[config.mk]
export PLATFORM = ihp-sg13g2
export DESIGN_NAME = backtrack_ctrl_flat
export DESIGN_NICKNAME = d
export VERILOG_FILES = /design/src/rtl/solver_pkg.sv /design/src/rtl/backtrack_ctrl_if.sv /design/src/rtl/backtrack_ctrl.sv /design/src/flat_wrapper.sv
export SDC_FILE = /design/constraint.sdc
export NUM_CORES = 1
export LEC_CHECK = 0
export ABC_AREA = 1
export BUFFER_PORTS_ARGS = -buffer_cell sg13g2_buf_2
export CAP_MARGIN = 25
export CORE_ASPECT_RATIO = 1.25
export CORE_MARGIN = 30
export CORE_UTILIZATION = 23
export DETAILED_ROUTE_END_ITERATION = 10
export GPL_TIMING_DRIVEN = 0
export SLEW_MARGIN = 0
export SYNTH_ARGS = -nofsm -noshare
export SYNTH_HDL_FRONTEND = slang
export SYNTH_SLANG_ARGS = --single-unit
[constraint.sdc]
create_clock -name clk -period 1.65 [get_ports clk]
set_clock_uncertainty 0.1 [all_clocks]
set_input_delay 0 -clock clk [delete_from_list [all_inputs] [get_ports clk]]
set_output_delay 0 -clock clk [all_outputs]
set_load 0.02 [all_outputs]
[src/rtl/solver_pkg.sv]
// Shared DPLL solver types: variable state encoding, trace entry types and
// the backtrack controller state set.
package solver_pkg;

  localparam int VAR_W_DEFAULT = 9;

  typedef enum logic [1:0] {
    VS_UNASSIGNED = 2'b00,
    VS_FALSE      = 2'b01,
    VS_TRUE       = 2'b10
  } var_state_t;

  localparam logic TT_DECISION = 1'b0;
  localparam logic TT_FORCED   = 1'b1;

  typedef enum logic [2:0] {
    IDLE  = 3'd0,
    CHECK = 3'd1,
    FLIP  = 3'd2,
    DONE  = 3'd3,
    UNSAT = 3'd4
  } bt_state_t;

endpackage

[src/rtl/backtrack_ctrl_if.sv]
// Trace table access bus: top-of-stack view plus push/pop strobes.
interface backtrack_ctrl_if #(
  parameter int VAR_W = 9
);
  logic             tt_empty;
  logic             tt_type_out;
  logic             tt_val_out;
  logic [VAR_W-1:0] tt_variable_out;
  logic             tt_push;
  logic             tt_pop;
  logic             tt_t_type;
  logic             tt_val;
  logic [VAR_W-1:0] tt_variable;

  // Controller side: drives strobes and the pushed entry, observes the top entry.
  modport master (
    input  tt_empty, tt_type_out, tt_val_out, tt_variable_out,
    output tt_push, tt_pop, tt_t_type, tt_val, tt_variable
  );

  // Trace table side.
  modport slave (
    output tt_empty, tt_type_out, tt_val_out, tt_variable_out,
    input  tt_push, tt_pop, tt_t_type, tt_val, tt_variable
  );
endinterface

[src/rtl/backtrack_ctrl.sv]
// Backtrack controller: on a conflict, unwinds forced trace entries
// (unassigning their variables) down to the latest decision, then re-pushes
// that decision as a forced entry with the opposite value. An empty trace
// with no decision left means the formula is unsatisfiable.
module backtrack_ctrl
  import solver_pkg::*;
#(
  parameter int VAR_W = VAR_W_DEFAULT,
  parameter int CNT_W = 10
) (
  input  logic              clk,
  input  logic              reset,
  input  logic              conflict,
  backtrack_ctrl_if.master  tt,
  output logic              var_wr_en,
  output logic [VAR_W-1:0]  var_wr_idx,
  output var_state_t        var_wr_val,
  output logic              busy,
  output logic              bt_done,
  output logic              unsat,
  output logic [CNT_W-1:0]  undone_cnt
);

  bt_state_t        state_r;
  logic [VAR_W-1:0] flip_var_r;
  logic             flip_val_r;
  logic [CNT_W-1:0] cnt_r;

  assign busy       = (state_r != IDLE) && (state_r != UNSAT);
  assign bt_done    = (state_r == DONE);
  assign unsat      = (state_r == UNSAT);
  assign undone_cnt = cnt_r;

  // Strobes and write port decoded from state and the current top entry.
  always_comb begin
    tt.tt_push     = 1'b0;
    tt.tt_pop      = 1'b0;
    tt.tt_t_type   = 1'b0;
    tt.tt_val      = 1'b0;
    tt.tt_variable = {VAR_W{1'b0}};
    var_wr_en      = 1'b0;
    var_wr_idx     = {VAR_W{1'b0}};
    var_wr_val     = VS_UNASSIGNED;
    case (state_r)
      CHECK: begin
        if (!tt.tt_empty) begin
          tt.tt_pop = 1'b1;
          if (tt.tt_type_out == TT_FORCED) begin
            var_wr_en  = 1'b1;
            var_wr_idx = tt.tt_variable_out;
            var_wr_val = VS_UNASSIGNED;
          end else begin
            var_wr_en  = 1'b0;
          end
        end else begin
          tt.tt_pop = 1'b0;
        end
      end
      FLIP: begin
        tt.tt_push     = 1'b1;
        tt.tt_t_type   = TT_FORCED;
        tt.tt_val      = flip_val_r;
        tt.tt_variable = flip_var_r;
        var_wr_en      = 1'b1;
        var_wr_idx     = flip_var_r;
        var_wr_val     = flip_val_r ? VS_TRUE : VS_FALSE;
      end
      default: begin
        tt.tt_push = 1'b0;
      end
    endcase
  end

  // State sequencing, decision latch and saturating undone-entry counter.
  always_ff @(posedge clk) begin
    if (reset) begin
      state_r    <= IDLE;
      flip_var_r <= {VAR_W{1'b0}};
      flip_val_r <= 1'b0;
      cnt_r      <= {CNT_W{1'b0}};
    end else begin
      case (state_r)
        IDLE: begin
          if (conflict) begin
            state_r <= CHECK;
            cnt_r   <= {CNT_W{1'b0}};
          end
        end
        CHECK: begin
          if (tt.tt_empty) begin
            state_r <= UNSAT;
          end else begin
            if (cnt_r != {CNT_W{1'b1}}) begin
              cnt_r <= cnt_r + {{(CNT_W-1){1'b0}}, 1'b1};
            end
            if (tt.tt_type_out == TT_DECISION) begin
              flip_var_r <= tt.tt_variable_out;
              flip_val_r <= ~tt.tt_val_out;
              state_r    <= FLIP;
            end
          end
        end
        FLIP:    state_r <= DONE;
        DONE:    state_r <= IDLE;
        UNSAT:   state_r <= UNSAT;
        default: state_r <= IDLE;
      endcase
    end
  end

endmodule

[src/flat_wrapper.sv]
// flat-port wrapper written by rule: the top's interface ports become plain ports
module backtrack_ctrl_flat import solver_pkg::*;
#(
  parameter int VAR_W = VAR_W_DEFAULT,
  parameter int CNT_W = 10
)
  (clk, reset, conflict, var_wr_en, var_wr_idx, var_wr_val, busy, bt_done, unsat, undone_cnt, tt_tt_empty, tt_tt_type_out, tt_tt_val_out, tt_tt_variable_out, tt_tt_push, tt_tt_pop, tt_tt_t_type, tt_tt_val, tt_tt_variable);
  backtrack_ctrl_if #(.VAR_W(VAR_W)) tt_i ();
  input  logic clk;
  input  logic reset;
  input  logic conflict;
  output logic var_wr_en;
  output logic [VAR_W-1:0] var_wr_idx;
  output var_state_t var_wr_val;
  output logic busy;
  output logic bt_done;
  output logic unsat;
  output logic [CNT_W-1:0] undone_cnt;
  input wire logic [$bits(tt_i.tt_empty)-1:0] tt_tt_empty;
  input wire logic [$bits(tt_i.tt_type_out)-1:0] tt_tt_type_out;
  input wire logic [$bits(tt_i.tt_val_out)-1:0] tt_tt_val_out;
  input wire logic [$bits(tt_i.tt_variable_out)-1:0] tt_tt_variable_out;
  output wire logic [$bits(tt_i.tt_push)-1:0] tt_tt_push;
  output wire logic [$bits(tt_i.tt_pop)-1:0] tt_tt_pop;
  output wire logic [$bits(tt_i.tt_t_type)-1:0] tt_tt_t_type;
  output wire logic [$bits(tt_i.tt_val)-1:0] tt_tt_val;
  output wire logic [$bits(tt_i.tt_variable)-1:0] tt_tt_variable;
  assign tt_i.tt_empty = tt_tt_empty;
  assign tt_i.tt_type_out = tt_tt_type_out;
  assign tt_i.tt_val_out = tt_tt_val_out;
  assign tt_i.tt_variable_out = tt_tt_variable_out;
  assign tt_tt_push = tt_i.tt_push;
  assign tt_tt_pop = tt_i.tt_pop;
  assign tt_tt_t_type = tt_i.tt_t_type;
  assign tt_tt_val = tt_i.tt_val;
  assign tt_tt_variable = tt_i.tt_variable;
  backtrack_ctrl #(.VAR_W(VAR_W), .CNT_W(CNT_W)) u_core (.clk(clk), .reset(reset), .conflict(conflict), .tt(tt_i), .var_wr_en(var_wr_en), .var_wr_idx(var_wr_idx), .var_wr_val(var_wr_val), .busy(busy), .bt_done(bt_done), .unsat(unsat), .undone_cnt(undone_cnt));
endmodule
==> results of run 1 <==
## repair_timing
action / CTS / global route
hold buffers: 13 / 0
endpoints found under the setup margin: 8 / 8
setup buffers: 0 / 13
gates resized for setup: 2 / 3
hold endpoints to repair: 15 / 0
pin swaps: 0 / 2
## stage by stage
stage	power [mW]	setup WS (ns)	cell area (µm²)	cells
2_1_floorplan	0.975	0.389	2660	212
3_3_place_gp	1.05	0.242	3120	263
3_5_place_dp	1.06	0.107	3160	269
4_1_cts	1.32	0.0252	3460	288
5_1_grt	1.39	-0.0152	3570	301
6_report	1.33	0.123	3570	301
## kinds of logic after synthesis
family,after synthesis
compound gates,40
buf+inv,44
flops,23
other cells,1
simple gates,82
## worst min-delay path: cells and delay by family
family / cells / cell delay, ns
simple gates: 2 / 0.10
compound gates: 1 / 0.07
buf+inv: 2 / 0.09
## report_power, final
part	total [mW]	switching [mW]	internal [mW]
logic	0.268	0.155	0.113
registers	0.822	0.0176	0.804
clock network	0.240	0.126	0.114
total	1.33	0.298	1.03
## path summary, 6_finish.rpt
kind	slack [ns]	end	start	cells after the start
setup reg to reg	0.20	u_core.flip_var_r[6]	u_core.state_r[0]	11
setup / recovery	0.12	tt_tt_pop	u_core.state_r[0]	13
hold reg to reg	0.20	u_core.flip_var_r[3]	u_core.flip_var_r[3]	2
hold / removal	0.02	u_core.state_r[0]	conflict	5
## state kept, by name (all words and copies together) (netlist names)
name,cells
u_core.flip_val_r,1
u_core.flip_var_r,9
u_core.undone_cnt,10
u_core.state_r,3
## synth_stat cells (all sizes together)
| master | instances | area share [%] |
|---|---|---|
| and3 | 1 | 0.51 |
| nand4 | 1 | 0.44 |
| o21ai | 10 | 3.6 |
| dfrbpq | 23 | 45 |
| tiehi | 1 | 0.29 |
| nand2b | 1 | 0.36 |
| nor3 | 11 | 4.9 |
| buf | 9 | 3.1 |
| a21o | 9 | 4.6 |
| inv | 35 | 8.1 |
| nand3 | 12 | 4.4 |
| nand2 | 20 | 6.1 |
| nor2b | 3 | 1.1 |
| a21oi | 21 | 7.6 |
| nor2 | 33 | 9.9 |
## per-layer routing
layer	track usage [%]	vias to the layer above	wire length, µm
Metal1	-	816	-
Metal2	7.83	634	3430
Metal3	5.53	18	3050
Metal4	0	0	48
Metal5	0	-	0
## area by class of cell
cell class                      instances  area (µm²)  area share (%)
Sequential cell                        23        1130            31.5
Multi-Input combinational cell        122        1090            30.4
Timing Repair Buffer                   83         836            23.4
Inverter                               35         201            5.64
Tie cell                               23         167            4.67
Buffer                                  9        78.0            2.18
Clock buffer                            5        72.6            2.03
Clock inverter                          1        5.44           0.152
==> flow_summary.ini, run 1 <==
[outcome]
status = finished clean

[worst_setup_path]
cp_max_fo = 6
worstSetupStartpointType = flop
crit_path_cell_trace = inv_2, nor3_2, buf_8, inv_2, nor2_2, buf_1, buf_1, buf_1, buf_1, buf_1, buf_1, buf_1, buf_2
cp_num_buf_inv = 11
crit_required_ns = 1.55
crit_slowest_cell = dfrbpq_1
worstSetupPathType = reg2out
path_common_cell = buf_1
endpoint_kind = output port
arrival_ns = 1.43
cp_top_family = buffers and inverters
crit_path_max_incr_delay_ns = 0.20

[sta]
min_period_over_period_pct = 92.6
hold_viol = 0
hold_ws_ns = 0.0224
fanout_violations = 0
final-setup-viol-count = 0
final_max_slew_viol_count = 0
fmax_ghz = 0.655
worst_pin_slew_ns = 0.201
maxSlewHeadroom_pct = 92.0
fin_crit_ns = 1.53
tns_ns = 0

[cells_and_area]
area_delta_synth_final_pct = 43.0
mostFrequentLayoutCells = buf_2 (54), inv_1 (32), nor2_1 (31), dfrbpq_1 (23), tiehi (23)
fillCellCount = 712
nNetsFinal = 317
n_antenna_cell = 0
final_util_pct = 34.0
layout-drive-gt1-share_pct = 24.3
final_common_cell = buf_2

[placement]
place.gp.congestion = 0.544
dp.final_hpwl_um = 5190
portBuffers = 51

[drt]
drc = 0
drtIter0Drc = 73
vias = 1468
vias_per_cell = 4.88
dr.pass1.iters = 4
wl_per_cell_um = 21.7
ant_nets = 0
drt-total-wl_um = 6530

[cts]
cts-root-buf = buf_4
clockBufferDepth = 2
htreeDepth = 2
clock_latency_ns = 0.19
cts_tree = done
clock_sinks = 23
cts_buffers = 5
clk_pin_slew_worst_paths_ns = 0.04

[grt]
grt_pass1_wl_um = 9600
overflow = 0
grt_usage_pct = 3.28
antenna_found_initial = 0
grt_pass1_vias = 1441
grt_max_degree = 9

[run]
maxCapViolations = 0

[synth]
synth_area_um2 = 2500
synth_seq_cells = 23
synth_compound_area_share_pct = 15.8
synthCells = 190
synth_cell_types = 22
yosys_warnings = 1
synthSimpleGateAreaFrac_pct = 27.6
seq_area_frac_synth_pct = 45.1
synth_comb_area_leader = simple AND/OR/NAND/NOR gates
synth-xor-area-share_pct = 0
synthMuxAreaShare_pct = 0
synth_area_per_cell_um2 = 13.1

[floorplan]
num_rows = 30
initial_core_util_pct = 23.8
nWellTaps = 0
fp.dieArea_um2 = 27000
pin_count = 53
die_h_um = 177
coreArea_um2 = 10500
die_width_um = 153

[power_and_ir_drop]
p_leak_nw = 449
vdd_drop_max_uv = 3460
p_per_area_nw_per_um2 = 372

[hold_path]
hold_path_class = in2reg
No activity file was read; power rests on OpenSTA's default activity.
==> run 2, diff against run 1 <==
Settings changed: CORE_MARGIN 30 to 24, SKIP_LAST_GASP set to 1.
Clock period 1.65 ns to 1.7 ns, I/O delays scaled along.
==> run 2 against run 1 <==
First-iteration DRC count fell by 6.8%; sequential power fell by 2.9%; core utilization shrank 0.91 points; sequential share of layout area grew 0.70 points; flip-flop and latch count stayed put; die area fell by 14%; power shrank 4.0%; critical path type unchanged; via count decreased by 5.0%.
==> flow_summary.ini, run 2 (synthesized netlist as in run 1, its figures left out) <==
[floorplan]
coreArea_um2 = 10600
fp.dieArea_um2 = 23200
initial_core_util_pct = 23.7
nWellTaps = 0
num_rows = 30
die_h_um = 165
die_width_um = 141
pin_count = 53

[sta]
final-setup-viol-count = 0
hold_viol = 0
min_period_over_period_pct = 91.0
fanout_violations = 0
fmax_ghz = 0.646
final_max_slew_viol_count = 0
tns_ns = 0
fin_crit_ns = 1.55
maxSlewHeadroom_pct = 91.7
worst_pin_slew_ns = 0.208

[cts]
clk_pin_slew_worst_paths_ns = 0.05
htreeDepth = 2
clock_latency_ns = 0.19
cts-root-buf = buf_4
clock_sinks = 23
cts_buffers = 5
clockBufferDepth = 2
cts_tree = done

[placement]
dp.final_hpwl_um = 4910
portBuffers = 51
place.gp.congestion = 0.529
placed_area_um2 = 3160

[drt]
vias_per_cell = 4.79
drt-total-wl_um = 6030
metal2_length_um = 3290
drtIter0Drc = 68
vias = 1394
drc = 0
wl_per_cell_um = 20.7
ant_nets = 0
wl_metal3_um = 2610
metal4_length_um = 134
dr.pass1.iters = 4

[grt]
grt_pass1_wl_um = 9190
grt_usage_pct = 3.63
overflow = 0
grt_max_degree = 9
grt_pass1_vias = 1397
antenna_found_initial = 0

[hold_path]
hold_path_class = in2reg
hold_start = tt_tt_type_out

[worst_setup_path]
arrival_ns = 1.45
worstSetupPathType = reg2out
path_common_cell = buf_2
crit_slowest_cell = dfrbpq_1
crit_path_max_incr_delay_ns = 0.21
crit-reg2reg-launch = u_core.undone_cnt[0]
cp_max_fo = 8
endpoint_kind = output port
worstSetupStartpointType = flop
crit_start = u_core.state_r[0]
crit_path_cell_trace = inv_2, nor3_2, buf_8, inv_2, nor2_2, inv_1, nor2_1, buf_2, buf_2, a21o_1, buf_2
cp_num_buf_inv = 7
crit_required_ns = 1.60
cp_top_family = buffers and inverters

[cells_and_area]
final_common_cell = buf_2
layout-drive-gt1-share_pct = 25.1
largest_register_ffs = 10
final_area_um2 = 3490
nNetsFinal = 307
n_antenna_cell = 0
fillCellCount = 746
area_delta_synth_final_pct = 39.9
mostFrequentLayoutCells = buf_2 (55), inv_1 (32), nor2_1 (31), dfrbpq_1 (23), tiehi (23)

[power_and_ir_drop]
swShare_pct = 22.2
p_per_area_nw_per_um2 = 365
p_sw_mw = 0.283
seq_power_share_pct = 62.5
p_comb_share_pct = 19.3
p_leak_nw = 451
internal-power_mw = 0.993
p_clk_share_pct = 18.1
vdd_drop_max_uv = 2780

[run]
maxCapViolations = 0

[outcome]
status = finished clean
[run 2: final timing paths]
check | end | slack (ns) | cells after the start
worst max-delay path | var_wr_idx[3] | 0.15 | 11
worst min-delay path | u_core.state_r[1] | 0.03 | 5
worst max register to register | u_core.undone_cnt[1] | 0.28 | 10
worst min register to register | u_core.flip_var_r[6] | 0.19 | 2
[run 2: worst register-to-register path, delay by kind of cell, from the launching register on]
family,cells,stage delay [ns]
flip-flops,1,0.24
AND/OR/NAND/NOR,8,0.79
buffers and inverters,2,0.18
[run 2: timing repair]
| action | CTS | global route |
|---|---|---|
| resized for setup | 1 | 3 |
| setup buffers | 0 | 3 |
| endpoints found under the setup margin | 8 | 8 |
| pin swaps | 0 | 1 |
| hold buffers | 13 | 0 |
| hold endpoints to repair | 15 | 0 |
[run 2: power groups by stage]
stage	registers [mW]	logic [mW]	clock network, mW
2_1_floorplan	0.815	0.131	0
3_3_place_gp	0.807	0.212	0
3_5_place_dp	0.808	0.220	0
4_1_cts	0.798	0.240	0.242
5_1_grt	0.801	0.276	0.264
6_report	0.798	0.247	0.232
[run 2: area by class of cell]
cell class	count	area [µm²]	area share (%)
Sequential cell	23	1130	32.2
Multi-Input combinational cell	122	1090	31.0
Timing Repair Buffer	73	758	21.7
Inverter	35	201	5.76
Tie cell	23	167	4.78
Buffer	9	78.0	2.23
Clock buffer	5	72.6	2.08
Clock inverter	1	5.44	0.156
[run 2: per-stage QoR]
step	worst slack, ns	cells	total power [mW]	hold slack, ns	util, %
2_1_floorplan	0.439	212	0.946	-0.0476	-
3_3_place_gp	0.280	263	1.02	0.115	29.6
3_5_place_dp	0.160	269	1.03	0.120	30.0
4_1_cts	0.00425	288	1.28	0.0253	32.7
5_1_grt	-0.00342	291	1.34	0.0430	33.1
6_report	0.152	291	1.28	0.0297	33.1
[run 2: routing by layer]
metal   track usage [%]  part of all wire, %  vias to the layer above
Metal4                0                  2.2                        0
Metal2             9.17                   55                      565
Metal1                -                    -                      800
Metal5                0                    0                        -
Metal3             5.76                   43                       29
==> run 3, diff against run 2 <==
Settings changed: ABC_AREA 1 to not set.
==> run 3 against run 2 <==
Flip-flop and latch count stayed put; sequential power is 6.1% lower; sequential share of layout area is 0.41 points lower; count of clock-buffer cells in the layout stayed put; register-to-register slack worse by 0.16 ns; worst hold slack better by 0.17 ns; largest power group unchanged.
==> flow_summary.ini, run 3 <==
[drt]
vias_per_cell = 4.95
metal2_length_um = 3530
drt-total-wl_um = 6270
wl_metal3_um = 2690
vias = 1385
drc = 0
metal4_length_um = 42
wl_per_cell_um = 22.4
ant_nets = 0
drtIter0Drc = 42
dr.pass1.iters = 4

[cts]
clock_latency_ns = 0.20
cts-root-buf = buf_4
htreeDepth = 2
cts_buffers = 5
clockBufferDepth = 2
clock_sinks = 23
clk_pin_slew_worst_paths_ns = 0.05
cts_tree = done

[floorplan]
die_width_um = 141
nWellTaps = 0
initial_core_util_pct = 24.3
die_h_um = 164
fp.dieArea_um2 = 23000
pin_count = 53
num_rows = 29
coreArea_um2 = 10200

[power_and_ir_drop]
vdd_drop_max_uv = 1690
p_per_area_nw_per_um2 = 318
p_leak_nw = 427

[worst_setup_path]
cp_max_fo = 8
arrival_ns = 1.57
worstSetupStartpointType = flop
crit_required_ns = 1.69
worstSetupPathType = reg2reg
endpoint_kind = flop

[sta]
worst_pin_slew_ns = 0.334
fanout_violations = 0
hold_viol = 0
fin_crit_ns = 1.58
fmax_ghz = 0.631
final-setup-viol-count = 0
layout_setup_ws_ns = 0.116
min_period_over_period_pct = 93.2
rsz0062_at_grt = no
tns_ns = 0
maxSlewHeadroom_pct = 86.7
final_max_slew_viol_count = 0

[outcome]
status = finished clean

[grt]
overflow = 0
grt_pass1_wl_um = 9480
grt_max_degree = 9
grt_pass1_vias = 1391
antenna_found_initial = 0
grt_usage_pct = 3.77

[cells_and_area]
nNetsFinal = 296
n_antenna_cell = 0
largest_register_ffs = 10
multi_input_area_um2 = 1150
mostFrequentLayoutCells = buf_2 (57), a21oi_1 (31), nand2_1 (23), dfrbpq_1 (23), tiehi (23)
regArea_um2 = 1130
final_common_cell = buf_2
area_delta_synth_final_pct = 43.5
fillCellCount = 688
layout-drive-gt1-share_pct = 26.1

[placement]
place.gp.congestion = 0.514
pre_cts_slack_ns = 0.248
dp.final_hpwl_um = 5040
portBuffers = 52

[synth]
synthTopCellsByArea = dfrbpq_1 (46%), a21oi_1 (11%), nand2_1 (6.8%), and2_1 (5.9%), o21ai_1 (4.4%)
synth_area_um2 = 2470
synth_area_per_cell_um2 = 14.3
synth_top_cells_by_count = a21oi_1 (31), dfrbpq_1 (23), nand2_1 (23), and2_1 (16)
yosys_warnings = 1
synth_seq_cells = 23
synthMostInstantiatedCell = a21oi_1
synthCells = 173
synth_top_area_share_pct = 45.7
ys.flop_type = dfrbpq_1
seq_area_frac_synth_pct = 45.7
synth_cell_types = 28
yosysTopAreaCell = dfrbpq_1

[run]
maxCapViolations = 0

[hold_path]
hold_path_class = reg2reg
run 3: cell count changes after synthesis, moves of 3 or more:
cell,delta
inv_2,-3
a21o_1,-8
inv_1,-17
nor2_1,-17
nand4_1,+3
and2_1,+16
nor3_1,-7
nand3_1,-11
nand3b_1,+3
nand2_1,+5
a21oi_1,+10
run 3: logic make-up (layout without fill, tap and decap cells):
kind of cell	after synthesis	in the layout	synth area share, %
simple gates	80	80	29.6
compound gates	45	45	16.9
buf+inv	24	109	7.50
flops	23	23	45.7
other cells	1	23	0.294
run 3: power breakdown:
| group | total [mW] | internal [mW] | switching, mW |
|---|---|---|---|
| combinational | 0.139 | 0.0692 | 0.0695 |
| sequential | 0.749 | 0.743 | 0.00588 |
| clock | 0.238 | 0.111 | 0.127 |
| total | 1.13 | 0.923 | 0.203 |
run 3: path summary, 6_finish.rpt:
check             cells past startpoint  slack, ns              endpoint                 start
setup / recovery                      7       0.12  u_core.undone_cnt[9]     u_core.state_r[1]
hold / removal                        2       0.20  u_core.flip_var_r[8]  u_core.flip_var_r[8]
setup reg to reg                      7       0.12  u_core.undone_cnt[9]     u_core.state_r[1]
hold reg to reg                       2       0.20  u_core.flip_var_r[8]  u_core.flip_var_r[8]
run 3: area by class of cell:
| cell class | instances | area share [%] |
|---|---|---|
| timing repair buffer | 79 | 23.6 |
| inverter | 14 | 2.15 |
| buffer | 10 | 3.08 |
| clock inverter | 1 | 0.154 |
| tie | 23 | 4.72 |
| multi-input combinational | 125 | 32.4 |
| clock buffer | 5 | 2.05 |
| sequential | 23 | 31.8 |
run 3: repair_timing:
item / in CTS / in global routing
gates resized for setup: 0 / 2
setup buffers: 0 / 1
endpoints found under the hold margin: 17 / 0
endpoints found under the setup margin: 0 / 9
hold buffers: 18 / 0
run 3: critical path, cell delays in order (launching register included):
cell and delay [ns]:
dfrbpq_1 0.18, buf_4 0.07, buf_2 0.11, or2_1 0.14, o21ai_1 0.09, dlygate4sd3_1 0.38
nor2_1 0.03, dlygate4sd3_1 0.37
run 3: stage by stage:
| step | hold slack (ns) | util [%] | total power, mW | cell area [µm²] | std cells |
|---|---|---|---|---|---|
| final | 0.202 | 34.9 | 1.13 | 3540 | 280 |
| after global placement | 0.0787 | 30.5 | 0.867 | 3100 | 247 |
| after detailed placement | 0.0822 | 31.1 | 0.874 | 3160 | 255 |
| after CTS | 0.205 | 34.8 | 1.14 | 3530 | 279 |
| after global routing | 0.220 | 34.9 | 1.17 | 3540 | 280 |
| after floorplan | -0.0408 | - | 0.829 | 2630 | 195 |
run 3: metal layers:
layer / up-vias / GRT usage (%) / share of wire, %
Metal1: 780 / - / -
Metal2: 596 / 9.56 / 56
Metal3: 9 / 5.94 / 43
Metal4: 0 / 0 / 0.67
Metal5: - / 0 / 0
